--- config.mk ---
export PLATFORM = ihp-sg13g2
export DESIGN_NAME = wr_addr_decoder
export DESIGN_NICKNAME = d
export VERILOG_FILES = /design/src/rtl/wr_addr_decoder_pkg.sv /design/src/rtl/wr_addr_decoder_onehot_dec.sv /design/src/rtl/wr_addr_decoder.sv
export SDC_FILE = /design/constraint.sdc
export NUM_CORES = 1
export LEC_CHECK = 0
export BUFFER_PORTS_ARGS = -buffer_cell sg13g2_buf_2
export CAP_MARGIN = 20
export CORE_MARGIN = 24
export CORE_UTILIZATION = 56
export DETAILED_ROUTE_END_ITERATION = 7
export PLACE_DENSITY = 0.86
export SLEW_MARGIN = 20
export SYNTH_ARGS = -nofsm -noshare
export SYNTH_HDL_FRONTEND = slang
export SYNTH_SLANG_ARGS = --single-unit
--- constraint.sdc ---
create_clock -name clk -period 2.45 [get_ports clk]
set_input_delay 0.245 -clock clk [delete_from_list [all_inputs] [get_ports clk]]
set_output_delay 0.245 -clock clk [all_outputs]
set_load 0.1 [all_outputs]
--- src/rtl/wr_addr_decoder_pkg.sv ---
// Shared datapath constants and the register-number one-hot helper used by
// both the writeback enable decoder and the register file read-side decoder.
package wr_addr_decoder_pkg;

  localparam int REG_ADDR_W = 5;
  localparam int NUM_REGS   = 32;

  // Register 0 is hardwired to zero in the register file.
  localparam logic [REG_ADDR_W-1:0] ZERO_REG = '0;

  // Register number to one-hot select vector.
  function automatic logic [NUM_REGS-1:0] onehot(input logic [REG_ADDR_W-1:0] addr);
    logic [NUM_REGS-1:0] vec;
    vec       = '0;
    vec[addr] = 1'b1;
    return vec;
  endfunction

endpackage

--- src/rtl/wr_addr_decoder_onehot_dec.sv ---
// Combinational ADDR_W-to-2^ADDR_W enable decoder: the n-bit generalisation
// of the 1:2 enable decoder. vec is all zeros whenever en is low.
module onehot_dec
  import wr_addr_decoder_pkg::*;
#(
  parameter int ADDR_W = 5
) (
  input  logic [ADDR_W-1:0]      addr,
  input  logic                   en,
  output logic [(1<<ADDR_W)-1:0] vec
);

  localparam int NUM_OUT = 1 << ADDR_W;

  generate
    if (ADDR_W == REG_ADDR_W) begin : g_regfile_width
      // Register-file width: share the package helper with the read side.
      assign vec = en ? onehot(addr) : '0;
    end else begin : g_generic_width
      // Any other width: compare the address against every output index.
      always_comb begin
        vec = '0;
        for (int k = 0; k < NUM_OUT; k++) begin
          vec[k] = en && (addr == ADDR_W'(k));
        end
      end
    end
  endgenerate

endmodule

--- src/rtl/wr_addr_decoder.sv ---
// Registered writeback write-enable decoder. One pipeline register holds the
// one-hot enable, valid and address; stall freezes it. Writes to register 0
// can be suppressed and are counted in a saturating counter. hazard flags an
// incoming write to the register currently being written, for forwarding.
//
// Handshake: in_valid marks a write request in the cycle it is high; there is
// no ready. A request is taken on any rising edge with stall low, otherwise it
// is ignored. out_valid marks en_out/out_addr as a live write and is held, not
// re-issued, while stall is high.
module wr_addr_decoder
  import wr_addr_decoder_pkg::*;
#(
  parameter int ADDR_W       = 5,
  parameter bit ZERO_PROTECT = 1'b1,
  parameter int CNT_W        = 8,
  localparam int NUM_OUT     = 1 << ADDR_W
) (
  input  logic               clk,
  input  logic               rst_n,
  input  logic               in_valid,
  input  logic [ADDR_W-1:0]  in_addr,
  input  logic               stall,
  output logic [NUM_OUT-1:0] en_out,
  output logic               out_valid,
  output logic [ADDR_W-1:0]  out_addr,
  output logic               hazard,
  output logic [CNT_W-1:0]   drop_cnt
);

  logic [NUM_OUT-1:0] en_q, en_d;
  logic               valid_q, valid_d;
  logic [ADDR_W-1:0]  addr_q, addr_d;
  logic [CNT_W-1:0]   cnt_q, cnt_d;

  logic               kill;
  logic               accept;
  logic [NUM_OUT-1:0] dec_vec;

  assign kill   = ZERO_PROTECT && (in_addr == ADDR_W'(ZERO_REG));
  assign accept = in_valid && !kill;

  onehot_dec #(
    .ADDR_W (ADDR_W)
  ) u_dec (
    .addr (in_addr),
    .en   (accept),
    .vec  (dec_vec)
  );

  // Next state: load on an unstalled edge, otherwise hold everything.
  always_comb begin
    en_d    = en_q;
    valid_d = valid_q;
    addr_d  = addr_q;
    cnt_d   = cnt_q;
    if (!stall) begin
      en_d    = dec_vec;
      valid_d = accept;
      addr_d  = in_addr;
      if (in_valid && kill && (cnt_q != '1)) begin
        cnt_d = cnt_q + CNT_W'(1);
      end
    end
  end

  // Pipeline register and drop counter, cleared asynchronously.
  always_ff @(posedge clk or negedge rst_n) begin
    if (!rst_n) begin
      en_q    <= '0;
      valid_q <= 1'b0;
      addr_q  <= '0;
      cnt_q   <= '0;
    end else begin
      en_q    <= en_d;
      valid_q <= valid_d;
      addr_q  <= addr_d;
      cnt_q   <= cnt_d;
    end
  end

  assign en_out    = en_q;
  assign out_valid = valid_q;
  assign out_addr  = addr_q;
  assign drop_cnt  = cnt_q;

  // Same-register hazard against the write currently on the outputs.
  assign hazard = in_valid && valid_q && (in_addr == addr_q);

endmodule

* Word level (Yosys, flattened, before mapping)
Index checks and enable logic that the tools add are counted.
** Word-level totals
- Register bits :: 46
** Cells by class
- $add $sub $neg :: 1
- $lt $le $gt $ge :: 2
- Equal/unequal tests :: 2
- Muxes and demuxes :: 3
- Bitwise logic cells :: 1
- Reduce and logical (&&, ||, !) cells :: 9
** Operators with widths (number)
- two-way mux 32 bit :: 1
- adder 8 x 1 -> 8 bit (second input constant) :: 1
- != test 8 bit (second input constant) :: 1
- logical AND 1 bit :: 6
- < comparator 5 x 6 -> 1 bit (second input constant) :: 1
- demux 1 bit (select 5 bit) :: 1
- == test 5 bit :: 1
- greater-or-equal comparator 5 x 1 -> 1 bit (second input constant) :: 1
- logical NOT 5 bit :: 1
- AND reduction 2 bit :: 1
- logical NOT 1 bit :: 1
- two-way mux 1 bit :: 1
- inverter 1 bit :: 1

* Depth between registers and ports, before layout
Gate-level depths: netlist (run 1).
- Word-level depth :: 5
- Mapped depth :: 6
- Mapped depth without buffers :: 4

* Hierarchy
Synthesis (run 1) repeated with hierarchy kept, for this count alone.
** Second synthesis, totals
- Cell total of the unflattened synthesis :: 183
- Area total of the unflattened synthesis :: 3958.9 um2
** Modules (own cells, without submodules)
- wr_addr_decoder :: instances 1, cells each 136, area each 3425.4 um2, sequential area each 2253.5 um2
- onehot_dec :: instances 1, cells each 47, area each 533.4 um2, sequential area each 0.0 um2

* Least setup slack after synthesis (run 1)
OpenSTA, ideal clock, no wires.
- Path kind :: reg2out
- From :: reg addr_q[2] (netlist: out_addr[2])
- To :: out hazard
- Data arrival time :: 1.218 ns
- Slack :: 0.987 ns
- Cell stages (with the launch flop) :: 4
- Path buffers :: 0
- Cell sequence :: dfrbpq_1 -> xor2_1 -> nor4_1 -> and4_1
** On the way
- Word-level cells in the longest chain between the ends :: 2
** Ends and longest elaborated chain
- start: declaration :: RTL line wr_addr_decoder.sv:32 : logic [ADDR_W-1:0] addr_q, addr_d;
- start signal: assignment :: RTL line wr_addr_decoder.sv:76 : addr_q <= addr_d;
- == test 5 bit :: RTL line wr_addr_decoder.sv:87 : assign hazard = in_valid && valid_q && (in_addr == addr_q);
- logical AND 1 bit :: RTL line wr_addr_decoder.sv:87
- end: declaration :: RTL line wr_addr_decoder.sv:26 : output logic hazard,
Every way passes these cells.

* Worst setup path after layout (run 1)
Ends and elaborated chain as after synthesis.

==> results of run 1 <==
## worst max-delay path by stage
stage                 from           to  cells past startpoint
2_1_floorplan  out_addr[2]       hazard                      3
3_3_place_gp      in_valid  drop_cnt[6]                      5
3_5_place_dp      in_valid  drop_cnt[6]                      5
4_1_cts        out_addr[2]       hazard                      4
5_1_grt        out_addr[3]       hazard                      4
6_report       out_addr[2]       hazard                      4
## metal layers
layer   vias to the layer above  wire length (um)
Metal5                        -                 0
Metal4                        0               186
Metal3                       31              2975
Metal1                      781                 -
Metal2                      677              3673
## synthesized netlist by cell type
cell type / count / area share [%]
inv_1: 5 / 0.77
a21o_1: 2 / 0.72
nor4_1: 1 / 0.31
xor2_1: 6 / 2.5
nand4_1: 3 / 0.93
nor2b_2: 1 / 0.36
buf_1: 5 / 1.0
mux2_2: 1 / 0.57
nor2b_1: 2 / 0.52
nand2b_1: 1 / 0.26
tielo: 1 / 0.21
buf_2: 1 / 0.26
buf_4: 1 / 0.41
inv_2: 1 / 0.21
buf_8: 1 / 0.67
mux2_1: 5 / 2.6
nor3_2: 4 / 1.9
nor2_1: 3 / 0.62
nor4_2: 1 / 0.62
o21ai_1: 35 / 9.0
xnor2_1: 3 / 1.2
nor2_2: 2 / 0.62
dfrbpq_1: 45 / 63
nor3_1: 1 / 0.26
and4_1: 1 / 0.41
nand2_1: 44 / 9.1
nand3_1: 5 / 1.3
## stage by stage
stage / utilization (%) / setup slack, ps / std cells
2_1_floorplan: - / 986.9 / 181
5_1_grt: 69.55 / 984.8 / 252
3_3_place_gp: 67.09 / 1040 / 240
3_5_place_dp: 67.09 / 1017 / 240
4_1_cts: 69.55 / 1086 / 252
6_report: 69.55 / 1090 / 252
## cells by family (layout without fill, tap and decap cells)
group / after synthesis / in the layout / synth area share (%)
multiplexers: 6 / 6 / 3.148
AND/OR/NAND/NOR: 69 / 69 / 17.13
buffers and inverters: 14 / 85 / 3.354
XOR/XNOR: 9 / 9 / 3.715
AO/OA/AOI/OAI: 37 / 37 / 9.752
other: 1 / 1 / 0.2064
flip-flops: 45 / 45 / 62.69
## area by class of cell
type | count | share of cell area [%]
flip-flops and latches | 45 | 52.94
tie cells | 1 | 0.1743
clock inverters | 3 | 0.3922
inverters | 6 | 0.8279
clock buffers | 9 | 3.137
multi-input cells | 121 | 28.50
repair buffers | 67 | 14.03
## sequential cells by signal, summed over array words and instances, names as in the netlist
| name | flops |
|---|---|
| en_out | 31 |
| drop_cnt | 8 |
| out_addr | 5 |
| out_valid | 1 |
## power by group
group	internal, mW	switching (mW)
sequential	1.02	0.0140
clock	0.138	0.151
combinational	0.0389	0.148
total	1.20	0.313
==> results.json, run 1 <==
{
  "max_freq_mhz": 735.3,
  "cp.required_ps": 2200,
  "core_mm2": 0.005988,
  "hold_class": "in2async",
  "grt_max_degree": 9,
  "r2r-end": "drop_cnt[2]",
  "ir_drop_mv": 3.468,
  "n_tap_cell": 0,
  "p_leak_nw": 138.8,
  "initial_core_util_pct": 58.73,
  "cp_num_buf_inv": 1,
  "ys_warn_count": 1,
  "cpPeakStageDelay_ps": 220,
  "hold_buffers": 0,
  "num_antenna_cells": 0,
  "top_usage_layer": "Metal2",
  "drv_slew": 0,
  "mostFrequentLayoutCells": "54 x buf_2, 45 x dfrbpq_1, 44 x nand2_1",
  "die_w_um": 127.2,
  "vias": 1489,
  "rr_startpoint": "drop_cnt[1]",
  "setup_viol": 0,
  "wire_per_inst_um": 27.12,
  "clockRootBuffer": "buf_4",
  "vias_per_cell": 5.909,
  "crit_type": "reg2out",
  "place.detailed.hpwl_mm": 5.364,
  "worstSetupStartpointType": "flop",
  "std_cell_rows": 20,
  "hold_viol": 0,
  "fill_cells": 280,
  "cts.repair.resized": 0,
  "path_cells": "xor2_1 > nor4_1 > and4_1 > buf_2",
  "drive_gt1_share_pct": 28.97,
  "status": "finished, final reports clean",
  "syn_area_mm2": 0.003516,
  "fin_crit_sh_pct": 55.51,
  "routed_wl_mm": 6.835,
  "layout.nets": 260,
  "final.setup.tns_ps": 0,
  "rsz0062_at_grt": "false",
  "critPathMaxFanout": 3,
  "multi_input_area_mm2": 0.001187,
  "seq_area_frac_synth_pct": 62.69,
  "cts_tree": "built",
  "seq_area_mm2": 0.002205,
  "layout_commonest_cell": "buf_2",
  "die_area_mm2": 0.01619,
  "numClockSinks": 45,
  "grtUsagemetal2_pct": 15.32,
  "syn_nets": 190,
  "syn_inst": 181,
  "drv_fanout": 0,
  "ioPinCount": 56,
  "max_cap_viol_count": 0,
  "antenna_found_initial": 0,
  "final_antenna_net_count": 0,
  "stdcell_area_mm2": 0.004164,
  "synth.distinct_cells": 27,
  "end_kind": "output port",
  "maxSlewHeadroom_pct": 80.29,
  "first_iter_violations": 145,
  "powerDensity_mw_per_mm2": 362.8,
  "cts_buffers": 9,
  "h-tree-depth": 3,
  "grt_pass1_vias": 1551,
  "use_metal4_pct": 0,
  "drt_pre_antenna_iters": 4,
  "cp_data_arrival_time_ps": 1120,
  "gp_congestion": 0.5374,
  "worst_pin_slew_ps": 494.1,
  "die_h_um": 127.2,
  "grt_util_metal3_pct": 9.440,
  "gr-total-overflow": 0,
  "syn_area_per_cell_um2": 19.43,
  "r2r_cells": 4,
  "grt_pass1_wl_mm": 10.38,
  "clk_latency_ps": 220,
  "ys_ff_latch": 45,
  "placed_area_mm2": 0.004017,
  "r2r_slack_ps": 1390,
  "hold_ws_ps": 205.5,
  "io_buffer_count": 54,
  "path_delay_family": "simple AND/OR/NAND/NOR gates",
  "min_period_ps": 1360,
  "cts_max_path_buffers": 2,
  "grt_util_all_layers_pct": 6.023,
  "fin_skew_ps": 0.9349,
  "crit_path_top_delay_cell": "buf_2",
  "power_mw": 1.511,
  "areaGrowthSynthToFinish_pct": 18.42,
  "drcViolationCount": 0,
  "cts_setup_buffers": 0,
  "path_clk_slew_ps": 40
}
No activity file was read; power rests on OpenSTA's default activity.
==> inputs of run 2 (changes only) <==
--- a/config.mk
+++ b/config.mk
@@ -8,9 +8,9 @@
 export BUFFER_PORTS_ARGS = -buffer_cell sg13g2_buf_2
 export CAP_MARGIN = 20
 export CORE_MARGIN = 24
-export CORE_UTILIZATION = 56
+export CORE_UTILIZATION = 52
 export DETAILED_ROUTE_END_ITERATION = 7
-export PLACE_DENSITY = 0.86
+export PLACE_DENSITY = 0.81
 export SLEW_MARGIN = 20
 export SYNTH_ARGS = -nofsm -noshare
 export SYNTH_HDL_FRONTEND = slang
==> constraint.sdc (replaced) <==
create_clock -name clk -period 1.3 [get_ports clk]
set_input_delay 0.13 -clock clk [delete_from_list [all_inputs] [get_ports clk]]
set_output_delay 0.13 -clock clk [all_outputs]
set_load 0.1 [all_outputs]
==> run 2 against run 1 <==
  * Clock power is 100% higher
  * Wire length is 0.78% higher
  * Non-clock buffer count is 5 higher
  * Total power is 91% higher
  * Sequential power is 89% higher
  * Design area is 1.7% higher
  * Critical path depth stayed put
  * Flip-flop and latch count stayed put
  * Combinational power is 89% higher
  * Count of clock-buffer cells in the layout is 3 higher
  * Cell count is 3.2% higher
  * Die area is 4.8% higher
  * Critical path type unchanged
  * Largest cell class unchanged
  * Highest routed layer unchanged
==> results.json, run 2 (same netlist as run 1, synthesis figures left out) <==
{
  "drv_fanout": 0,
  "drcViolationCount": 0,
  "cts.repair.resized": 0,
  "ir_drop_mv": 5.805,
  "worst_pin_slew_ps": 286.0,
  "mostFrequentLayoutCells": "54 x buf_2, 44 x nand2_1, 43 x dfrbpq_1",
  "first_iter_violations": 69,
  "p_leak_nw": 166.6,
  "die_area_mm2": 0.01696,
  "die_w_um": 130.2,
  "fin_crit_sh_pct": 95.56,
  "final_antenna_net_count": 0,
  "initial_core_util_pct": 53.97,
  "cpPeakStageDelay_ps": 220,
  "hold_class": "in2async",
  "cts_tree": "built",
  "routed_wl_mm": 6.888,
  "min_period_ps": 1242,
  "gp_congestion": 0.5268,
  "grt_util_metal3_pct": 8.482,
  "ioPinCount": 56,
  "fill_cells": 326,
  "cp_data_arrival_time_ps": 1110,
  "crit_path_top_delay_cell": "and4_2",
  "path_delay_family": "simple AND/OR/NAND/NOR gates",
  "grt_util_all_layers_pct": 5.664,
  "end_kind": "output port",
  "antenna_found_initial": 0,
  "cts_max_path_buffers": 2,
  "io_buffer_count": 54,
  "cts_buffers": 9,
  "setup_viol": 0,
  "h-tree-depth": 3,
  "drt_pre_antenna_iters": 4,
  "crit_type": "reg2out",
  "hold_buffers": 0,
  "max_freq_mhz": 805.0,
  "maxSlewHeadroom_pct": 88.59,
  "max_cap_viol_count": 0,
  "grt_pass1_wl_mm": 10.54,
  "clk_latency_ps": 230,
  "cts_setup_buffers": 0,
  "status": "finished, final reports clean",
  "std_cell_rows": 21,
  "layout_commonest_cell": "buf_2",
  "drive_gt1_share_pct": 29.62,
  "numClockSinks": 45,
  "grt_pass1_vias": 1567,
  "largest_reg_flops": 31,
  "critPathMaxFanout": 3,
  "grt_max_degree": 9,
  "cp_num_buf_inv": 1,
  "use_metal4_pct": 0,
  "place.detailed.hpwl_mm": 5.482,
  "cp.required_ps": 1170,
  "powerDensity_mw_per_mm2": 681.7,
  "drv_slew": 0,
  "clockRootBuffer": "buf_4",
  "utilization_pct": 65.00,
  "n_tap_cell": 0,
  "stdcell_area_mm2": 0.004235,
  "num_antenna_cells": 0,
  "fin_skew_ps": 5.783,
  "placed_area_mm2": 0.004061,
  "core_mm2": 0.006516,
  "vias": 1498,
  "layout.nets": 265,
  "final.setup.tns_ps": 0,
  "gr-total-overflow": 0,
  "grtUsagemetal2_pct": 14.93,
  "vias_per_cell": 5.762,
  "worstSetupStartpointType": "flop",
  "top_usage_layer": "Metal2",
  "hold_viol": 0,
  "power_mw": 2.887,
  "wire_per_inst_um": 26.49,
  "die_h_um": 130.2,
  "path_clk_slew_ps": 50,
  "areaGrowthSynthToFinish_pct": 20.43,
  "path_cells": "xor2_1 > nor4_1 > and4_2 > buf_4"
}
==> run 2: final cells by class <==
| type | instances | area (um^2) | share of cell area (%) |
|---|---|---|---|
| tie cells | 1 | 7.258 | 0.1714 |
| flip-flops and latches | 45 | 2208 | 52.14 |
| clock inverters | 3 | 16.33 | 0.3856 |
| clock buffers | 12 | 152.4 | 3.599 |
| inverters | 6 | 34.47 | 0.8141 |
| multi-input cells | 121 | 1188 | 28.06 |
| repair buffers | 72 | 627.8 | 14.82 |
==> run 2: final timing paths <==
kind | start | to | slack (ps) | depth (start not counted)
setup / recovery | out_addr[2] | hazard | 60 | 4
hold / removal | rst_n | drop_cnt[5] | 120 | 1
setup reg to reg | drop_cnt[0] | drop_cnt[2] | 280 | 4
hold reg to reg | drop_cnt[3] | drop_cnt[3] | 290 | 1
max in group asynchronous | rst_n | en_out[15] | 740 | 3
min in group clk | in_valid | out_valid | 140 | 3
==> run 2: routing by layer <==
metal | vias up | routed length, um
Metal5 | - | 0
Metal4 | 0 | 191
Metal3 | 41 | 2912
Metal2 | 664 | 3784
Metal1 | 793 | -
==> run 2: where the power goes <==
group / internal (mW) / switching (mW) / total (mW)
clock: 0.287 / 0.293 / 0.580
combinational: 0.0755 / 0.278 / 0.354
sequential: 1.93 / 0.0281 / 1.95
total: 2.29 / 0.599 / 2.89
==> run 2: stage by stage <==
stage	cells	setup slack, ps	hold slack (ps)
finish	260	57.69	119.3
global route	260	-2.407	106.5
CTS	260	11.10	117.1
detailed placement	245	135.0	274.9
global placement	245	198.7	273.0
floorplan	181	1.969	227.0
==> inputs of run 3 (changes only) <==
--- a/config.mk
+++ b/config.mk
@@ -5,12 +5,13 @@
 export SDC_FILE = /design/constraint.sdc
 export NUM_CORES = 1
 export LEC_CHECK = 0
+export ABC_AREA = 1
 export BUFFER_PORTS_ARGS = -buffer_cell sg13g2_buf_2
 export CAP_MARGIN = 20
 export CORE_MARGIN = 24
 export CORE_UTILIZATION = 52
 export DETAILED_ROUTE_END_ITERATION = 7
-export PLACE_DENSITY = 0.81
+export PLACE_DENSITY = 0.8
 export SLEW_MARGIN = 20
 export SYNTH_ARGS = -nofsm -noshare
 export SYNTH_HDL_FRONTEND = slang
==> run 3 against run 2 <==
  * Synthesized cell count grew 14%
  * Cell count up 10%
  * Critical path depth is the same
  * Sequential share of layout area is 1.0 points lower
  * Core utilization is 1.2 points higher
  * Total power up 1.5%
  * Die area grew 1.1%
  * Worst setup slack gained 69 ps
  * Non-clock buffer count fell by 3
  * Synthesized area up 1.8%
  * Clock skew shrank 1.9 ps
  * Global-route usage grew 0.11 points
  * Critical path type unchanged
  * Largest cell class unchanged
==> results.json, run 3 <==
{
  "status": "finished, final reports clean",
  "layout_commonest_cell": "buf_2",
  "seq_area_frac_synth_pct": 61.58,
  "pwr-share-comb_pct": 12.4,
  "cts.repair.resized": 0,
  "mostFrequentLayoutCells": "56 x buf_2, 45 x nand2_1, 40 x o21ai_1",
  "end_kind": "output port",
  "syn_nets": 216,
  "drt_pre_antenna_iters": 4,
  "grt_util_all_layers_pct": 5.776,
  "vias_per_cell": 5.564,
  "synth.distinct_cells": 24,
  "first_iter_violations": 80,
  "syn_inst": 207,
  "setup_viol": 0,
  "hold_buffers": 0,
  "timing.final.ws_setup_ps": 126.6,
  "p_clk_share_pct": 20.8,
  "p_int_mw": 2.307,
  "path_clk_slew_ps": 50,
  "num_antenna_cells": 0,
  "dp_cells": 271,
  "die_w_um": 131.0,
  "synth_flop_cell": "dfrbpq_1",
  "min_period_ps": 1173,
  "wire_per_inst_um": 24.92,
  "clockRootBuffer": "buf_4",
  "maxSlewHeadroom_pct": 89.43,
  "vias": 1597,
  "antenna_found_initial": 0,
  "die_h_um": 131.0,
  "powerDensity_mw_per_mm2": 675.2,
  "ys_ff_latch": 45,
  "core_mm2": 0.006554,
  "drv_fanout": 0,
  "synth_area_leaders": "dfrbpq_1 62%, o21ai_1 10%, nand2_1 9.1%, inv_1 2.9%, xnor2_1 2.4%",
  "gr-total-overflow": 0,
  "yosysTopAreaCell": "dfrbpq_1",
  "cts_setup_buffers": 0,
  "routed_wl_mm": 7.151,
  "io_buffer_count": 54,
  "numClockSinks": 45,
  "ys_warn_count": 1,
  "gp_congestion": 0.5115,
  "cp.required_ps": 1170,
  "h-tree-depth": 3,
  "dpl_worst_slack_ps": 203.1,
  "multi_input_area_mm2": 0.001203,
  "grt_max_degree": 9,
  "p_leak_nw": 158.5,
  "ioPinCount": 56,
  "seq_area_mm2": 0.002219,
  "grt_pass1_vias": 1622,
  "worstSetupStartpointType": "flop",
  "cpPeakStageDelay_ps": 240,
  "rsz0062_at_grt": "false",
  "cp_num_buf_inv": 1,
  "critPathMaxFanout": 3,
  "n_tap_cell": 0,
  "std_cell_rows": 21,
  "cts_buffers": 9,
  "syn_area_mm2": 0.003580,
  "crit_path_top_delay_cell": "buf_2",
  "max_freq_mhz": 852.2,
  "hold_class": "in2async",
  "worst_pin_slew_ps": 265.1,
  "ir_drop_mv": 7.338,
  "crit_type": "reg2out",
  "finalNonFillerCells": 287,
  "synth_common_cells": "45 x dfrbpq_1, 45 x nand2_1, 40 x o21ai_1",
  "hold_viol": 0,
  "initial_core_util_pct": 54.62,
  "cp_data_arrival_time_ps": 1040,
  "syn_area_per_cell_um2": 17.29,
  "fin_crit_sh_pct": 90.26,
  "drv_slew": 0,
  "cts_max_path_buffers": 2,
  "drcViolationCount": 0,
  "clk_latency_ps": 230,
  "final_antenna_net_count": 0,
  "grt_pass1_wl_mm": 10.87,
  "place.detailed.hpwl_mm": 5.715,
  "p_switching_mw": 0.6231,
  "max_cap_viol_count": 0,
  "drive_gt1_share_pct": 29.97,
  "areaGrowthSynthToFinish_pct": 21.24,
  "path_cells": "xnor2_1 > nand4_1 > nor4_2 > buf_2",
  "fin_skew_ps": 3.876,
  "fill_cells": 345,
  "synth_top_area_share_pct": 61.58,
  "p_sw_share_pct": 21.26,
  "layout.nets": 291,
  "die_area_mm2": 0.01715,
  "cts_tree": "built",
  "largest_reg_flops": 31,
  "path_delay_family": "simple AND/OR/NAND/NOR gates",
  "power_frac_seq_pct": 66.8
}
==> run 3: cell count changes after synthesis, moves of 3 or more <==
| cell | delta |
|---|---|
| a21oi_1 | +3 |
| inv_1 | +14 |
| mux2_1 | -5 |
| nand2_2 | +3 |
| nor2_1 | +6 |
| nor2b_1 | +3 |
| nor3_2 | -3 |
| o21ai_1 | +5 |
| xnor2_1 | +3 |
| xor2_1 | -6 |
==> run 3: cell families after synthesis <==
logic type | share of synthesized area (%)
simple gates | 19.31
xor+xnor | 2.433
flops | 61.58
compound gates | 11.56
buf+inv | 4.916
other cells | 0.2027
==> run 3: layer usage <==
metal   track usage [%]  vias up  wire (um)  share of wire, %
Metal1                -      858          -                 -
Metal2            14.41      715       3826                54
Metal3            9.278       24       3217                45
Metal4                0        0        107               1.5
Metal5                0        -          0                 0
==> run 3: final timing paths <==
path,from,end,slack [ps],cells after the start
max,out_addr[2],hazard,130,4
min,rst_n,drop_cnt[4],110,1
max reg2reg,drop_cnt[1],drop_cnt[7],300,6
min reg2reg,en_out[13],en_out[13],290,2
max in group asynchronous,rst_n,en_out[16],760,3
min in group clk,stall,en_out[17],110,3
==> run 3: area by class of cell <==
type,count,share of cell area (%)
clock buffer,13,3.679
clock inverter,3,0.3763
inverter,22,3.052
multi-input combinational,134,27.72
sequential,45,51.13
tie,1,0.1672
timing repair buffer,69,13.88
==> run 3: per-stage QoR <==
step / utilization, % / hold WS [ps] / TNS, ps / instance area (um^2) / power (mW)
floorplan: - / 227.0 / -136.7 / 3605 / 2.246
global placement: 63.54 / 279.0 / 0 / 4164 / 2.344
detailed placement: 63.54 / 281.9 / 0 / 4164 / 2.348
CTS: 66.22 / 102.9 / 0 / 4340 / 2.942
global route: 66.22 / 93.41 / 0 / 4340 / 3.013
finish: 66.22 / 109.3 / 0 / 4340 / 2.930
==> run 3: power groups by stage <==
stage | Clock (mW) | Combinational [mW] | Sequential (mW)
detailed placement | 0 | 0.365 | 1.98
global route | 0.669 | 0.383 | 1.96
CTS | 0.618 | 0.366 | 1.96
floorplan | 0 | 0.0936 | 2.15
finish | 0.610 | 0.363 | 1.96
global placement | 0 | 0.362 | 1.98
